File: src/rtl/random_arbiter.sv
// random_arbiter: round-robin arbiter handing out bounded random values from a shared LFSR word.
// Ports:
//   clk_i       system clock, rising edge
//   rst_ni      asynchronous active-low reset
//   rand_in_i   48-bit free-running LFSR word; only [VAL_W-1:0] is used
//   req_i       level requests, one bit per requester
//   limit_i     inclusive upper bound per requester, VAL_W bits each
//   ack_o       registered one-hot delivery pulse
//   rand_out_o  delivered value, held until the next ack
//   busy_o      high whenever a transaction or cool-down is in progress
module random_arbiter #(
  parameter int N_REQ     = 4,
  parameter int VAL_W     = 8,
  parameter int GAP       = 8,
  parameter int MAX_RETRY = 7
) (
  input  logic                   clk_i,
  input  logic                   rst_ni,
  input  logic [47:0]            rand_in_i,
  input  logic [N_REQ-1:0]       req_i,
  input  logic [N_REQ*VAL_W-1:0] limit_i,
  output logic [N_REQ-1:0]       ack_o,
  output logic [VAL_W-1:0]       rand_out_o,
  output logic                   busy_o
);
  localparam int PW = N_REQ > 1 ? $clog2(N_REQ) : 1;
  localparam int RW = MAX_RETRY > 0 ? $clog2(MAX_RETRY + 1) : 1;
  localparam int CW = GAP > 1 ? $clog2(GAP) : 1;

  typedef enum logic [1:0] {IDLE, SAMPLE, COOL} state_t;

  state_t             state_q, state_d;
  logic [PW-1:0]      ptr_q, ptr_d, win_q, win_d, win_idx;
  logic [VAL_W-1:0]   lim_q, lim_d, mask_q, mask_d, lim_sel, mask_n, cand, rand_q, rand_d;
  logic [RW-1:0]      retry_q, retry_d;
  logic [CW-1:0]      cnt_q, cnt_d;
  logic [N_REQ-1:0]   ack_q, ack_d;
  logic               found, ok, last;

  // first set request at or above ptr, wrapping around
  always_comb begin
    found   = 1'b0;
    win_idx = ptr_q;
    for (int i = 0; i < N_REQ; i++) begin
      if (!found && req_i[(int'(ptr_q) + i) % N_REQ]) begin
        found   = 1'b1;
        win_idx = PW'((int'(ptr_q) + i) % N_REQ);
      end
    end
  end

  // smearing the limit downward yields the smallest 2^k-1 covering it
  always_comb begin
    lim_sel = limit_i[int'(win_idx)*VAL_W +: VAL_W];
    mask_n  = lim_sel;
    for (int i = 0; i < VAL_W; i++) mask_n = mask_n | (mask_n >> 1);
  end

  assign cand = rand_in_i[VAL_W-1:0] & mask_q;
  assign ok   = cand <= lim_q;
  assign last = retry_q == RW'(MAX_RETRY);

  always_comb begin
    state_d = state_q;
    ptr_d   = ptr_q;
    win_d   = win_q;
    lim_d   = lim_q;
    mask_d  = mask_q;
    retry_d = retry_q;
    cnt_d   = cnt_q;
    ack_d   = '0;
    rand_d  = rand_q;
    case (state_q)
      IDLE: if (found) begin
        win_d   = win_idx;
        lim_d   = lim_sel;
        mask_d  = mask_n;
        retry_d = '0;
        state_d = SAMPLE;
      end
      SAMPLE: if (ok || last) begin
        ack_d   = N_REQ'(1) << win_q;
        rand_d  = ok ? cand : lim_q;
        ptr_d   = (win_q == PW'(N_REQ - 1)) ? '0 : win_q + 1'b1;
        cnt_d   = CW'(GAP - 1);
        state_d = COOL;
      end else begin
        retry_d = retry_q + 1'b1;
      end
      COOL: begin
        cnt_d   = (cnt_q == '0) ? cnt_q : cnt_q - 1'b1;
        state_d = (cnt_q == '0) ? IDLE : COOL;
      end
      default: state_d = IDLE;
    endcase
  end

  always_ff @(posedge clk_i or negedge rst_ni) begin
    if (!rst_ni) begin
      state_q <= IDLE;
      ptr_q   <= '0;
      win_q   <= '0;
      lim_q   <= '0;
      mask_q  <= '0;
      retry_q <= '0;
      cnt_q   <= '0;
      ack_q   <= '0;
      rand_q  <= '0;
    end else begin
      state_q <= state_d;
      ptr_q   <= ptr_d;
      win_q   <= win_d;
      lim_q   <= lim_d;
      mask_q  <= mask_d;
      retry_q <= retry_d;
      cnt_q   <= cnt_d;
      ack_q   <= ack_d;
      rand_q  <= rand_d;
    end
  end

  assign ack_o      = ack_q;
  assign rand_out_o = rand_q;
  assign busy_o     = state_q != IDLE;
endmodule

File: config.mk
export PLATFORM = ihp-sg13g2
export DESIGN_NAME = random_arbiter
export DESIGN_NICKNAME = d
export VERILOG_FILES = /design/src/rtl/random_arbiter.sv
export SDC_FILE = /design/constraint.sdc
export NUM_CORES = 1
export LEC_CHECK = 0
export ABC_AREA = 1
export BUFFER_PORTS_ARGS = -buffer_cell sg13g2_buf_2
export CAP_MARGIN = 0
export CORE_AREA = 30 30 134 137
export CTS_BUF_LIST = sg13g2_buf_16
export DETAILED_ROUTE_END_ITERATION = 10
export DIE_AREA = 0 0 164 167
export PLACE_DENSITY = 0.74
export SLEW_MARGIN = 20
export SYNTH_ARGS = -nofsm -noshare
export SYNTH_HDL_FRONTEND = slang
export SYNTH_SLANG_ARGS = --single-unit
File: constraint.sdc
create_clock -name clk_i -period 1.7 [get_ports clk_i]
set_input_delay 0.085 -clock clk_i [delete_from_list [all_inputs] [get_ports clk_i]]
set_output_delay 0.085 -clock clk_i [all_outputs]
set_load 0.01 [all_outputs]
==> After elaboration in Yosys (flattened, before gate mapping) <==
Cells that the tools add are included.
{ "word_totals": {"register_bits": 40, "in_bits": 86, "out_inout_bits": 13, "elab_cells": 94} }
{ "op_classes": {"add_sub_neg": 6, "magnitude_cmp": 5, "n_eq_ne": 8, "shifts": 2, "muxes": 32, "bitwise": 12, "n_reduce_logical": 20} }
{ "op_table": {"columns": ["op", "count"], "rows": [
  ["OR 8 x 7 -> 8 bit", 8],
  ["variable part select 32 x 6 -> 8 bit", 1],
  ["two-way mux 2 bit", 7],
  ["< comparator 3 x 4 -> 1 bit (second input constant)", 3],
  ["two-way mux 3 bit", 4],
  ["case mux 3 bit (2 select lines)", 2],
  ["two-way mux 1 bit", 11],
  ["AND 8 bit", 1],
  ["binary-select mux 1 bit (select 2 bit)", 4],
  ["less-or-equal comparator 8 bit", 1],
  ["two-way mux 4 bit", 2],
  ["two-way mux 8 bit", 1],
  ["!= test 2 bit (second input constant)", 4],
  ["case mux 2 bit (3 select lines)", 1],
  ["AND reduction 2 bit", 3],
  ["AND reduction 3 bit", 2],
  ["nonzero test 2 bit", 3],
  ["OR reduction 2 bit", 3],
  ["adder 2 x 1 -> 2 bit (second input constant)", 2],
  ["adder 2 bit (second input constant)", 2],
  ["equality test 2 bit (second input constant)", 2],
  ["left shift 1 x 2 -> 4 bit (first input constant)", 1],
  ["adder 3 x 1 -> 3 bit (second input constant)", 1],
  ["AND 1 bit (first input constant)", 3],
  ["other kinds (9)", 13]
]} }

==> Depth between registers and ports, before layout <==
Gate-level depths: netlist of run 1.
{ "logic_depth": {"depth_word": 23, "depth_mapped": 19, "mapped_depth_nobuf": 17} }

==> Worst setup path before layout of run 1 <==
Ideal clock, no wire load.
{ "synth_path": {"kind": "register -> register", "start": "register ptr_q[0]", "end": "register mask_q[0]", "setup_time_ps": 135, "t_arrival_ps": 1437, "required_time_ps": 1565, "setup_slack_ps": 128, "path_stages_with_launch": 20, "n_path_buf": 2, "synth_period_minus_slack_ps": 1572, "cell_sequence": "dfrbpq_1 buf_16 inv_8 nand2_1 nand2_1 nand2_1 nand2_2 nor2_2 nand3_1 nand2_1 nand2_2 nand2_2 buf_8 nand2b_2 nand3_1 nand2_2 nor2_2 nand2_2 nand2_2 nand4_1"} }
{ "synth_between": {"elab_chain_len": 21, "elab_cells_between_ends": 37, "classes_between": "3 x add/sub; 1 x shift; 18 x mux; 8 x bitwise; 7 x reduce/logical"} }
{ "synth_lines": {"columns": ["item", "line_no", "rtl"], "rows": [
  ["start: declaration", "33", "logic [PW-1:0] ptr_q, ptr_d, win_q, win_d, win_idx;"],
  ["start signal: assignment", "111", "ptr_q <= ptr_d;"],
  ["adder 2 x 1 -> 2 bit / binary-select mux 1 bit (select 2 bit) (equally long branches)", "45, 47", null],
  ["binary-select mux 1 bit (select 2 bit) / two-way mux 1 bit (equally long branches)", "45", "if (!found && req_i[(int'(ptr_q) + i) % N_REQ]) begin"],
  ["two-way mux 1 bit (implied by the code)", "45", null],
  ["two-way mux 1 bit (implied by the code) / logical NOT 1 bit (equally long branches)", "45", null],
  ["logical AND 1 bit", "45", null],
  ["two-way mux 1 bit", "45", null],
  ["logical NOT 1 bit", "45", null],
  ["logical AND 1 bit", "45", null],
  ["two-way mux 1 bit", "45", null],
  ["logical NOT 1 bit", "45", null],
  ["logical AND 1 bit", "45", null],
  ["two-way mux 2 bit", "45", null],
  ["variable part select 32 x 6 -> 8 bit", "54", "lim_sel = limit_i[int'(win_idx)*VAL_W +: VAL_W];"],
  ["OR 8 x 7 -> 8 bit (8 in a row)", "56", "for (int i = 0; i < VAL_W; i++) mask_n = mask_n | (mask_n >> 1);"],
  ["end signal: assignment", "114", "mask_q <= mask_d;"],
  ["end: declaration", "34", "logic [VAL_W-1:0] lim_q, lim_d, mask_q, mask_d, lim_sel, mask_n, cand, rand_q, rand_d;"]
]} }
Parallel ways exist; a longest one is shown, timed or not. The select of a mux whose other input is x is not followed.
A chain may end at the register's enable or synchronous reset.

==> Final worst setup path of run 1 <==
Same ends and word-level chain as after synthesis.

==> results of run 1 <==
## timing repair
item	in CTS	in global routing
setup buffers	4	11
setup endpoints to repair	4	23
pin swaps	2	8
resized for setup	4	28
## critical path, delay by kind of cell, from the launching register on
family	cells	cell delay [ns]
xor+xnor	1	0.12
buf+inv	2	0.19
flops	1	0.18
simple gates	14	1.05
## logic make-up (layout without fill, tap and decap cells)
| group | count (synthesis) | count (layout) | synth area share |
|---|---|---|---|
| AOI/OAI and AO/OA | 49 | 49 | 0.106 |
| DFF | 39 | 39 | 0.453 |
| buffers and inverters | 37 | 143 | 0.0711 |
| and+or+nand+nor | 182 | 182 | 0.354 |
| xor gates and xnor gates | 3 | 3 | 0.0103 |
| muxes | 1 | 1 | 0.00431 |
## metrics by stage
| step | utilization | cells |
|---|---|---|
| final | 0.503 | 417 |
| after global routing | 0.503 | 417 |
| after global placement | 0.445 | 394 |
| after detailed placement | 0.445 | 394 |
| after CTS | 0.488 | 408 |
| after floorplan | - | 311 |
## cells in the final DEF, fill, tap and decap left out, types with 3 or more instances in the layout
cell type	Yosys	final
sg13g2_buf_1	5	36
sg13g2_nand3_1	33	33
sg13g2_nor3_1	3	3
sg13g2_dfrbpq_1	39	37
sg13g2_buf_8	2	3
sg13g2_buf_16	1	9
sg13g2_o21ai_1	22	22
sg13g2_buf_2	0	64
sg13g2_nand2_2	10	26
sg13g2_nor2b_1	6	5
sg13g2_nand4_1	4	4
sg13g2_nor2_1	30	28
sg13g2_nor2_2	2	4
sg13g2_nand2_1	79	63
sg13g2_nand2b_1	11	11
sg13g2_inv_1	28	29
sg13g2_a21oi_1	25	23
## sequential cells by signal, summed over array words and instances, names as in the netlist
| register | flops |
|---|---|
| ptr_q | 2 |
| state_q | 2 |
| cnt_q | 3 |
| rand_out_o | 8 |
| retry_q | 3 |
| mask_q | 7 |
| ack_o | 4 |
| lim_q | 8 |
| win_q | 2 |
## routing by layer
metal	track usage	vias to the layer above	wire, µm
Metal1	-	1254	-
Metal3	0.0764	34	4260
Metal5	0	-	0
Metal2	0.102	921	4630
Metal4	0	0	144
## final timing paths
path / start / end / slack (ns) / depth (start not counted)
max: ptr_q[0] / mask_q[0] / 0.02 / 17
min: rand_in_i[7] / rand_out_o[7] / 0.11 / 3
max reg2reg: ptr_q[0] / mask_q[0] / 0.02 / 17
min reg2reg: rand_out_o[6] / rand_out_o[6] / 0.29 / 2
max in group asynchronous: rst_ni / ptr_q[1] / 1.08 / 3
min in group asynchronous: rst_ni / cnt_q[1] / 0.13 / 1
## final cells by class
class | instances | area [µm²]
clock buffer | 9 | 408
multi-input combinational | 235 | 2090
sequential | 39 | 1910
fill | 652 | 5450
inverter | 29 | 171
clock inverter | 1 | 5.44
timing repair buffer | 104 | 927
## cells in the mapped netlist
cell type | number | share of area
sg13g2_nor2_2 | 2 | 0.0052
sg13g2_nand2b_1 | 11 | 0.024
sg13g2_nand2_1 | 79 | 0.14
sg13g2_buf_8 | 2 | 0.011
sg13g2_nand2b_2 | 1 | 0.0034
sg13g2_nand2_2 | 10 | 0.026
sg13g2_nand3b_1 | 1 | 0.0030
sg13g2_xor2_1 | 2 | 0.0069
sg13g2_dfrbpq_1 | 39 | 0.45
sg13g2_buf_16 | 1 | 0.011
sg13g2_nor2_1 | 30 | 0.052
sg13g2_a21oi_1 | 25 | 0.054
sg13g2_inv_1 | 28 | 0.036
sg13g2_nor2b_1 | 6 | 0.013
sg13g2_or2_1 | 1 | 0.0022
sg13g2_a22oi_1 | 2 | 0.0052
sg13g2_buf_1 | 5 | 0.0086
sg13g2_inv_8 | 1 | 0.0043
sg13g2_nand3_1 | 33 | 0.071
sg13g2_o21ai_1 | 22 | 0.047
sg13g2_nor3_1 | 3 | 0.0065
sg13g2_mux2_1 | 1 | 0.0043
sg13g2_nand4_1 | 4 | 0.010
sg13g2_xnor2_1 | 1 | 0.0034
sg13g2_nor4_1 | 1 | 0.0026
==> reports/qor.log, run 1 <==
INFO  status         outcome=finished, final reports clean
INFO  worst_setup_path critical_path.cell_chain=buf_8 > xnor2_1 > nand2_1 > nand2_2 > nor2_2 > nand3_1 > nand2_2 > nand2_2 > nand2_2 > buf_1 > nand2b_1 > nand3_1 > nand2_2 > nor2_2 > nand2_2 > nand2_2 > nand4_1
INFO  clock_tree     tritoncts=built
INFO  clock_tree     ctsRootBufferMaster=sg13g2_buf_16
INFO  placement      pre_cts_ws=-0.0425ns
INFO  flow_run       maxCapViolCount=0
INFO  worst_setup_path critical_path_arrival=1.70ns
INFO  route          wl_per_cell=21.6µm
INFO  worst_setup_path criticalPathCategory=reg -> reg
INFO  timing         max-slew-margin-rel=0.915
INFO  worst_setup_path critPathRequiredTime=1.72ns
INFO  floorplanning  core_area=11000µm²
INFO  cells_and_area design.final.nets=504
INFO  global_routing pin_count_of_the_biggest_net_entering_global_routing=9
INFO  timing         layout_setup_ws=0.0224ns
INFO  timing         drv_slew=0
INFO  placement      placed_cell_area=4890µm²
INFO  floorplanning  row_count=28
INFO  floorplanning  design.die.area=27400µm²
INFO  route          ant_nets=0
INFO  clock_tree     worst_setup_hold_path_clk_slew=0.02ns
INFO  clock_tree     clk_path_buf_depth=2
INFO  global_routing grt_overflow=0
INFO  cells_and_area synthesis_to_finish_area_growth=31.0%
INFO  timing         worstMarginPinSlew=0.214ns
INFO  worst_setup_path critical-path-max-stage-delay=0.18ns
INFO  cells_and_area insertedDiodeCount=0
INFO  placement      dpl.hpwl=7350µm
INFO  timing         number_of_max_fanout_violations_in_the_final_report=0
INFO  global_routing grt_pass1_wl=13800µm
INFO  route          drc=0
INFO  placement      placement.io_buffers=58
INFO  synth          yosysWarnings=1
INFO  route          via_count=2209
INFO  cells_and_area layout-drive-gt1-share=0.276
INFO  global_routing grt.total_usage=0.0440
INFO  timing         timing.setup.tns=0ns
INFO  synth          synth.distinct_cells=25
INFO  timing         final.min_clock_period=1.68ns
INFO  clock_tree     ctsHoldBuffers=0
INFO  route          drtIter0Drc=82
INFO  floorplanning  taps=0
INFO  route          via_per_inst=5.30
INFO  floorplanning  die-height=167µm
INFO  synth          ys_seq_elements=39
INFO  global_routing first_global_vias=2351
INFO  timing         final_min_period_over_clock_period=0.987
INFO  timing         setup_repair_after_global_routing_missed_its_margin=yes
INFO  floorplanning  start_util=0.384
INFO  route          total_length_of_routed_wires=9030µm
INFO  clock_tree     cts_inserted_buffers=9
INFO  synth          synthCells=311
INFO  floorplanning  top_level_pins=99
INFO  clock_tree     insertion_delay_of_the_later_clocked_pin_in_the_worst_skew_pair=0.16ns
INFO  timing         setup_violations=0
INFO  synth          netlist_area=4210µm²
INFO  worst_setup_path timing.critical_path.to_type=register
INFO  synth          syn_avg_cell_area=13.5µm²
INFO  floorplanning  die_extent_in_x=164µm
INFO  synth          ys_seq_area_frac=0.453
INFO  min_path       worst_hold_path_type=in -> reg
INFO  worst_setup_path worst_setup_path_start_kind=register
INFO  cells_and_area design_area=5520µm²
INFO  timing         fin_skew=0.00213ns
INFO  worst_setup_path worst_path_max_delay_cell=sg13g2_dfrbpq_2
INFO  timing         finalHoldViolations=0
INFO  global_routing antenna_found_initial=0
INFO  route          firstDrtPassIters=4
INFO  clock_tree     clk_sinks=39
INFO  timing         final_hold_slack=0.106ns
INFO  worst_setup_path worst-path-max-fanout=8
INFO  synth          syn_nets=397
INFO  worst_setup_path path_common_cell=sg13g2_nand2_2
INFO  clock_tree     h-tree-depth=3
INFO  timing         achievable-frequency=596MHz
INFO  placement      gp_congestion=0.536
Power of run 1 is not shown: default switching activity piles up to over one toggle a cycle in this logic, so the estimate is an artifact.
==> run 2, diff against run 1 <==
--- a/config.mk
+++ b/config.mk
@@ -13,6 +13,7 @@
 export DETAILED_ROUTE_END_ITERATION = 10
 export DIE_AREA = 0 0 164 167
 export PLACE_DENSITY = 0.74
+export REMOVE_ABC_BUFFERS = 1
 export SLEW_MARGIN = 20
 export SYNTH_ARGS = -nofsm -noshare
 export SYNTH_HDL_FRONTEND = slang
==> reports/qor.log, run 2 (synthesis results as in run 1) <==
INFO  status         outcome=finished, final reports clean
INFO  clock_tree     h-tree-depth=3 [unchanged]
INFO  worst_setup_path worst_setup_path_start_kind=register
INFO  global_routing grt.total_usage=0.0447 [+0.000648]
INFO  timing         final_hold_slack=0.116ns [+0.0101 ns]
INFO  placement      gp_congestion=0.545 [+1.8%]
INFO  global_routing antenna_found_initial=0 [unchanged]
INFO  timing         worstMarginPinSlew=0.223ns [+0.00878 ns]
INFO  timing         setup_repair_after_global_routing_missed_its_margin=yes
INFO  cells_and_area layout-drive-gt1-share=0.301 [+0.0254]
INFO  global_routing grt_overflow=0 [unchanged]
INFO  placement      dp.cells=389 [-1.3%]
INFO  cells_and_area post_layout_nonfiller_instances=415 [-0.48%]
INFO  route          wl_per_cell=22.3µm [+2.9%]
INFO  cells_and_area synthesis_to_finish_area_growth=31.7%
INFO  global_routing grt_pass1_wl=13800µm [-0.31%]
INFO  flow_run       maxCapViolCount=0 [unchanged]
INFO  route          via_per_inst=5.52 [+4.3%]
INFO  cells_and_area finish.utilization=0.506 [+0.00265]
INFO  timing         final_min_period_over_clock_period=0.991 [+0.00421]
INFO  timing         finalHoldViolations=0 [unchanged]
INFO  clock_tree     cts_inserted_buffers=9 [unchanged]
INFO  route          drtIter0Drc=101 [+23%]
INFO  cells_and_area filler_instances=654 [+0.31%]
INFO  timing         final.min_clock_period=1.68ns [+0.00716 ns]
INFO  route          ant_nets=0 [unchanged]
INFO  route          firstDrtPassIters=4 [unchanged]
INFO  route          via_count=2292 [+3.8%]
INFO  floorplanning  row_count=28 [unchanged]
INFO  route          total_length_of_routed_wires=9240µm [+2.4%]
INFO  timing         setup_violations=0 [unchanged]
INFO  clock_tree     insertion_delay_of_the_later_clocked_pin_in_the_worst_skew_pair=0.16ns [about the same]
INFO  worst_setup_path timing.critical_path.to_type=register
INFO  floorplanning  die_extent_in_x=164µm [unchanged]
INFO  worst_setup_path critical_path_arrival=1.73ns [+0.03 ns]
INFO  worst_setup_path criticalPathCategory=reg -> reg
INFO  timing         number_of_max_fanout_violations_in_the_final_report=0 [unchanged]
INFO  worst_setup_path worst-path-max-fanout=8 [unchanged]
INFO  cells_and_area most-common-layout-cells=sg13g2_buf_2, sg13g2_nand2_1, sg13g2_dfrbpq_1
INFO  floorplanning  design.die.area=27400µm² [unchanged]
INFO  floorplanning  core_area=11000µm² [unchanged]
INFO  placement      placement.io_buffers=58 [unchanged]
INFO  timing         drv_slew=0 [unchanged]
INFO  cells_and_area mostFrequentLayoutCell=sg13g2_buf_2
INFO  min_path       worst_hold_path_type=in -> reg
INFO  floorplanning  taps=0 [unchanged]
INFO  clock_tree     worst_setup_hold_path_clk_slew=0.02ns [about the same]
INFO  clock_tree     clk_sinks=39 [unchanged]
INFO  cells_and_area insertedDiodeCount=0 [unchanged]
INFO  timing         max-slew-margin-rel=0.911 [-0.00350]
INFO  floorplanning  top_level_pins=99 [unchanged]
INFO  clock_tree     clk_path_buf_depth=2 [unchanged]
INFO  route          drc=0 [unchanged]
INFO  global_routing first_global_vias=2309 [-1.8%]
INFO  timing         fin_skew=0.00304ns [+0.000911 ns]
INFO  timing         achievable-frequency=594MHz [-0.42%]
INFO  placement      dpl.hpwl=7440µm [+1.3%]
INFO  cells_and_area design.final.nets=502 [-0.40%]
INFO  clock_tree     ctsHoldBuffers=0 [unchanged]
INFO  global_routing pin_count_of_the_biggest_net_entering_global_routing=9 [unchanged]
INFO  floorplanning  start_util=0.384 [unchanged]
INFO  clock_tree     ctsRootBufferMaster=sg13g2_buf_16
INFO  clock_tree     tritoncts=built
INFO  worst_setup_path critPathRequiredTime=1.74ns [+0.02 ns]
INFO  floorplanning  die-height=167µm [unchanged]
[run 2: critical path, stage by stage, from the launching register on]
cell and delay (ns):
sg13g2_dfrbpq_2 0.18, sg13g2_buf_8 0.09, sg13g2_xnor2_1 0.13, sg13g2_nand2_2 0.05
sg13g2_nand2_2 0.06, sg13g2_nor2_2 0.07, sg13g2_nand3_1 0.17, sg13g2_nand3_1 0.11
sg13g2_nand2_2 0.14, sg13g2_buf_8 0.12, sg13g2_o21ai_1 0.08, sg13g2_nor2_1 0.05
sg13g2_o21ai_1 0.16, sg13g2_buf_1 0.11, sg13g2_o21ai_1 0.04
[run 2: cell type report]
cell class              instances  area [µm²]  area share
clock buffers                   9         408      0.0736
clock inverters                 1        5.44    0.000981
inverters                      29         174      0.0314
multi-input cells             235        2120       0.383
flip-flops and latches         39        1920       0.345
repair buffers                102         920       0.166
[run 2: path summary, 6_finish.rpt]
| kind | slack [ns] | start | cells past startpoint | endpoint |
|---|---|---|---|---|
| max | 0.02 | ptr_q[0] | 14 | lim_q[1] |
| min | 0.12 | rand_in_i[7] | 3 | rand_out_o[7] |
| max reg2reg | 0.02 | ptr_q[0] | 14 | lim_q[1] |
| min reg2reg | 0.28 | retry_q[1] | 2 | retry_q[1] |
| max in group asynchronous | 1.03 | rst_ni | 3 | mask_q[5] |
| min in group asynchronous | 0.15 | rst_ni | 1 | state_q[0] |
[run 2: per-stage QoR]
| step | cell area [µm²] | setup slack, ns | TNS (ns) |
|---|---|---|---|
| after floorplan | 4080 | -0.0931 | -0.232 |
| after global placement | 4840 | -0.0159 | -0.0278 |
| after detailed placement | 4840 | -0.0641 | -0.217 |
| after CTS | 5330 | 0.00201 | 0 |
| after global routing | 5550 | -0.171 | -0.820 |
| final | 5550 | 0.0153 | 0 |
[run 2: metal layers]
layer	GRT usage	vias up	wire, µm
Metal1	-	1253	-
Metal2	0.102	998	4870
Metal3	0.0783	37	4240
Metal4	0	4	123
Metal5	0	-	4
[run 2: repair_timing]
| action | 4_1_cts | 5_1_grt |
|---|---|---|
| pin swaps | 4 | 20 |
| setup buffers | 6 | 10 |
| setup endpoints to repair | 6 | 21 |
| resized for setup | 8 | 35 |
Power of run 2 is left out for the same reason.
==> run 3, diff against run 2 <==
--- a/config.mk
+++ b/config.mk
@@ -6,7 +6,8 @@
 export NUM_CORES = 1
 export LEC_CHECK = 0
 export ABC_AREA = 1
-export BUFFER_PORTS_ARGS = -buffer_cell sg13g2_buf_2
+export ABC_CLOCK_PERIOD_IN_PS = 1700
+export BUFFER_PORTS_ARGS = -buffer_cell sg13g2_buf_4
 export CAP_MARGIN = 0
 export CORE_AREA = 30 30 134 137
 export CTS_BUF_LIST = sg13g2_buf_16
==> reports/qor.log, run 3 (synthesis results as in run 1) <==
INFO  cells_and_area layout-drive-gt1-share=0.242 [-0.0596]
INFO  timing         number_of_max_fanout_violations_in_the_final_report=0 [unchanged]
INFO  cells_and_area design.final.nets=505 [+0.60%]
INFO  route          total_length_of_routed_wires=9090µm [-1.6%]
INFO  route          wl_metal3=4120µm [-2.9%]
INFO  worst_setup_path timing.rr.start=ptr_q[0]
INFO  cells_and_area mostFrequentLayoutCell=sg13g2_nand2_1
INFO  cells_and_area synthesis_to_finish_area_growth=37.4%
INFO  global_routing grt_pass1_wl=13900µm [+0.99%]
INFO  timing         achievable-frequency=595MHz [+0.26%]
INFO  timing         max-slew-margin-rel=0.908 [-0.00344]
INFO  worst_setup_path crit_end=mask_q[0]
INFO  timing         setup_repair_after_global_routing_missed_its_margin=yes
INFO  timing         finalHoldViolations=0 [unchanged]
INFO  timing         final_hold_slack=0.101ns [-0.0155 ns]
INFO  clock_tree     insertion_delay_of_the_later_clocked_pin_in_the_worst_skew_pair=0.16ns [about the same]
INFO  cells_and_area insertedDiodeCount=0 [unchanged]
INFO  floorplanning  die-height=167µm [unchanged]
INFO  flow_run       maxCapViolCount=0 [unchanged]
INFO  global_routing grt_overflow=0 [unchanged]
INFO  worst_setup_path crit-reg2reg-capture=mask_q[0]
INFO  timing         final.min_clock_period=1.68ns [-0.00431 ns]
INFO  global_routing grt.total_usage=0.0450 [+0.000360]
INFO  clock_tree     cts_inserted_buffers=9 [unchanged]
INFO  clock_tree     ctsRootBufferMaster=sg13g2_buf_16
INFO  timing         setup_violations=0 [unchanged]
INFO  route          ant_nets=0 [unchanged]
INFO  timing         worstMarginPinSlew=0.231ns [+0.00862 ns]
INFO  worst_setup_path worst_setup_path_start_kind=register
INFO  worst_setup_path worst-path-max-fanout=8 [unchanged]
INFO  route          firstDrtPassIters=4 [unchanged]
INFO  worst_setup_path worstSetupStartpoint=ptr_q[0]
INFO  floorplanning  die_extent_in_x=164µm [unchanged]
INFO  timing         fin_skew=0.00231ns [-0.000730 ns]
INFO  placement      dpl.hpwl=7400µm [-0.53%]
INFO  clock_tree     worst_setup_hold_path_clk_slew=0.02ns [about the same]
INFO  floorplanning  taps=0 [unchanged]
INFO  route          metal2Wirelength=4880µm [+0.16%]
INFO  route          drtIter0Drc=103 [+2.0%]
INFO  timing         drv_slew=0 [unchanged]
INFO  worst_setup_path criticalPathCategory=reg -> reg
INFO  route          total_metal4_wirelength_after_detailed_routing=90µm [-27%]
INFO  global_routing pin_count_of_the_biggest_net_entering_global_routing=9 [unchanged]
INFO  global_routing antenna_found_initial=0 [unchanged]
INFO  global_routing first_global_vias=2261 [-2.1%]
INFO  floorplanning  top_level_pins=99 [unchanged]
INFO  placement      gp_congestion=0.545 [about the same]
INFO  floorplanning  start_util=0.384 [unchanged]
INFO  floorplanning  row_count=28 [unchanged]
INFO  floorplanning  core_area=11000µm² [unchanged]
INFO  clock_tree     tritoncts=built
INFO  route          drc=0 [unchanged]
INFO  worst_setup_path timing.critical_path.to_type=register
INFO  status         outcome=finished, final reports clean
INFO  worst_setup_path r2r_slack=0.02ns [about the same]
INFO  floorplanning  design.die.area=27400µm² [unchanged]
INFO  route          wl_per_cell=21.7µm [-2.3%]
INFO  clock_tree     clk_path_buf_depth=2 [unchanged]
INFO  worst_setup_path critical_path_arrival=1.70ns [-0.03 ns]
INFO  cells_and_area most-common-layout-cells=sg13g2_nand2_1, sg13g2_buf_4, sg13g2_buf_1
INFO  worst_setup_path timing.reg2reg.worst_path_depth=17 [+3]
INFO  worst_setup_path critPathRequiredTime=1.72ns [-0.02 ns]
INFO  route          via_per_inst=5.23 [-5.4%]
INFO  placement      placement.io_buffers=58 [unchanged]
INFO  clock_tree     h-tree-depth=3 [unchanged]
INFO  timing         final_min_period_over_clock_period=0.988 [-0.00254]
INFO  min_path       worst_hold_path_type=in -> reg
INFO  route          via_count=2185 [-4.7%]
INFO  clock_tree     clk_sinks=39 [unchanged]
## run 3: cell types whose count changed in the layout (fill, tap and decap cells not counted), sizes merged
cell,previous run,this run
buf,111,114
## run 3: layer usage
metal / share of wire / GRT usage
Metal2: 0.54 / 0.106
Metal3: 0.45 / 0.0766
Metal4: 0.0099 / 0
Metal5: 0 / 0
## run 3: area by class of cell
class	count	area (µm²)
fillers	627	5180
multi-input cells	235	2040
flip-flops and latches	39	1910
repair buffers	105	1250
clock buffers	9	408
inverters	29	171
clock inverters	1	5.44
## run 3: what timing repair did
action | in CTS | in global routing
hold buffers | 0 | 0
setup buffers | 5 | 6
endpoints found under the setup margin | 6 | 19
gates resized for setup | 10 | 9
gates cloned | 0 | 0
pin swaps | 5 | 9
## run 3: critical path, stage by stage, from the launching register on
cell             delay (ns)
sg13g2_dfrbpq_2        0.19
sg13g2_buf_8           0.09
sg13g2_inv_8           0.03
sg13g2_nand2_1         0.04
sg13g2_nand2_2         0.06
sg13g2_nand2_1         0.06
sg13g2_nand2_2         0.07
sg13g2_nor2_2          0.07
sg13g2_nand3_1         0.09
sg13g2_buf_4           0.11
sg13g2_nand3_1         0.06
sg13g2_nand2_2         0.15
sg13g2_buf_8           0.12
sg13g2_buf_1           0.07
sg13g2_nand2_1         0.04
sg13g2_a21oi_1         0.07
sg13g2_nor3_1          0.11
sg13g2_nand4_1         0.13
## run 3: worst min-delay path by stage
stage	start	slack [ns]	to	cells after the start
2_1_floorplan	rst_ni	0.18	ack_o[0]	0
4_1_cts	rand_in_i[7]	0.09	rand_out_o[7]	3
5_1_grt	rand_in_i[7]	0.09	rand_out_o[7]	3
6_report	rand_in_i[7]	0.10	rand_out_o[7]	3
3_3_place_gp	rand_in_i[7]	0.26	rand_out_o[7]	3
3_5_place_dp	rand_in_i[7]	0.26	rand_out_o[7]	3
## run 3: metrics by stage
step / instances / area, µm² / TNS, ns / utilization / worst slack, ns
final: 418 / 5790 / 0 / 0.528 / 0.0196
after global routing: 418 / 5790 / -0.806 / 0.528 / -0.154
after CTS: 412 / 5710 / 0 / 0.520 / 0.00729
after detailed placement: 397 / 5210 / -0.115 / 0.475 / -0.0602
after global placement: 397 / 5210 / -0.0418 / 0.475 / -0.0242
after floorplan: 303 / 4080 / -0.232 / - / -0.0931
Power of run 3 is left out for the same reason.
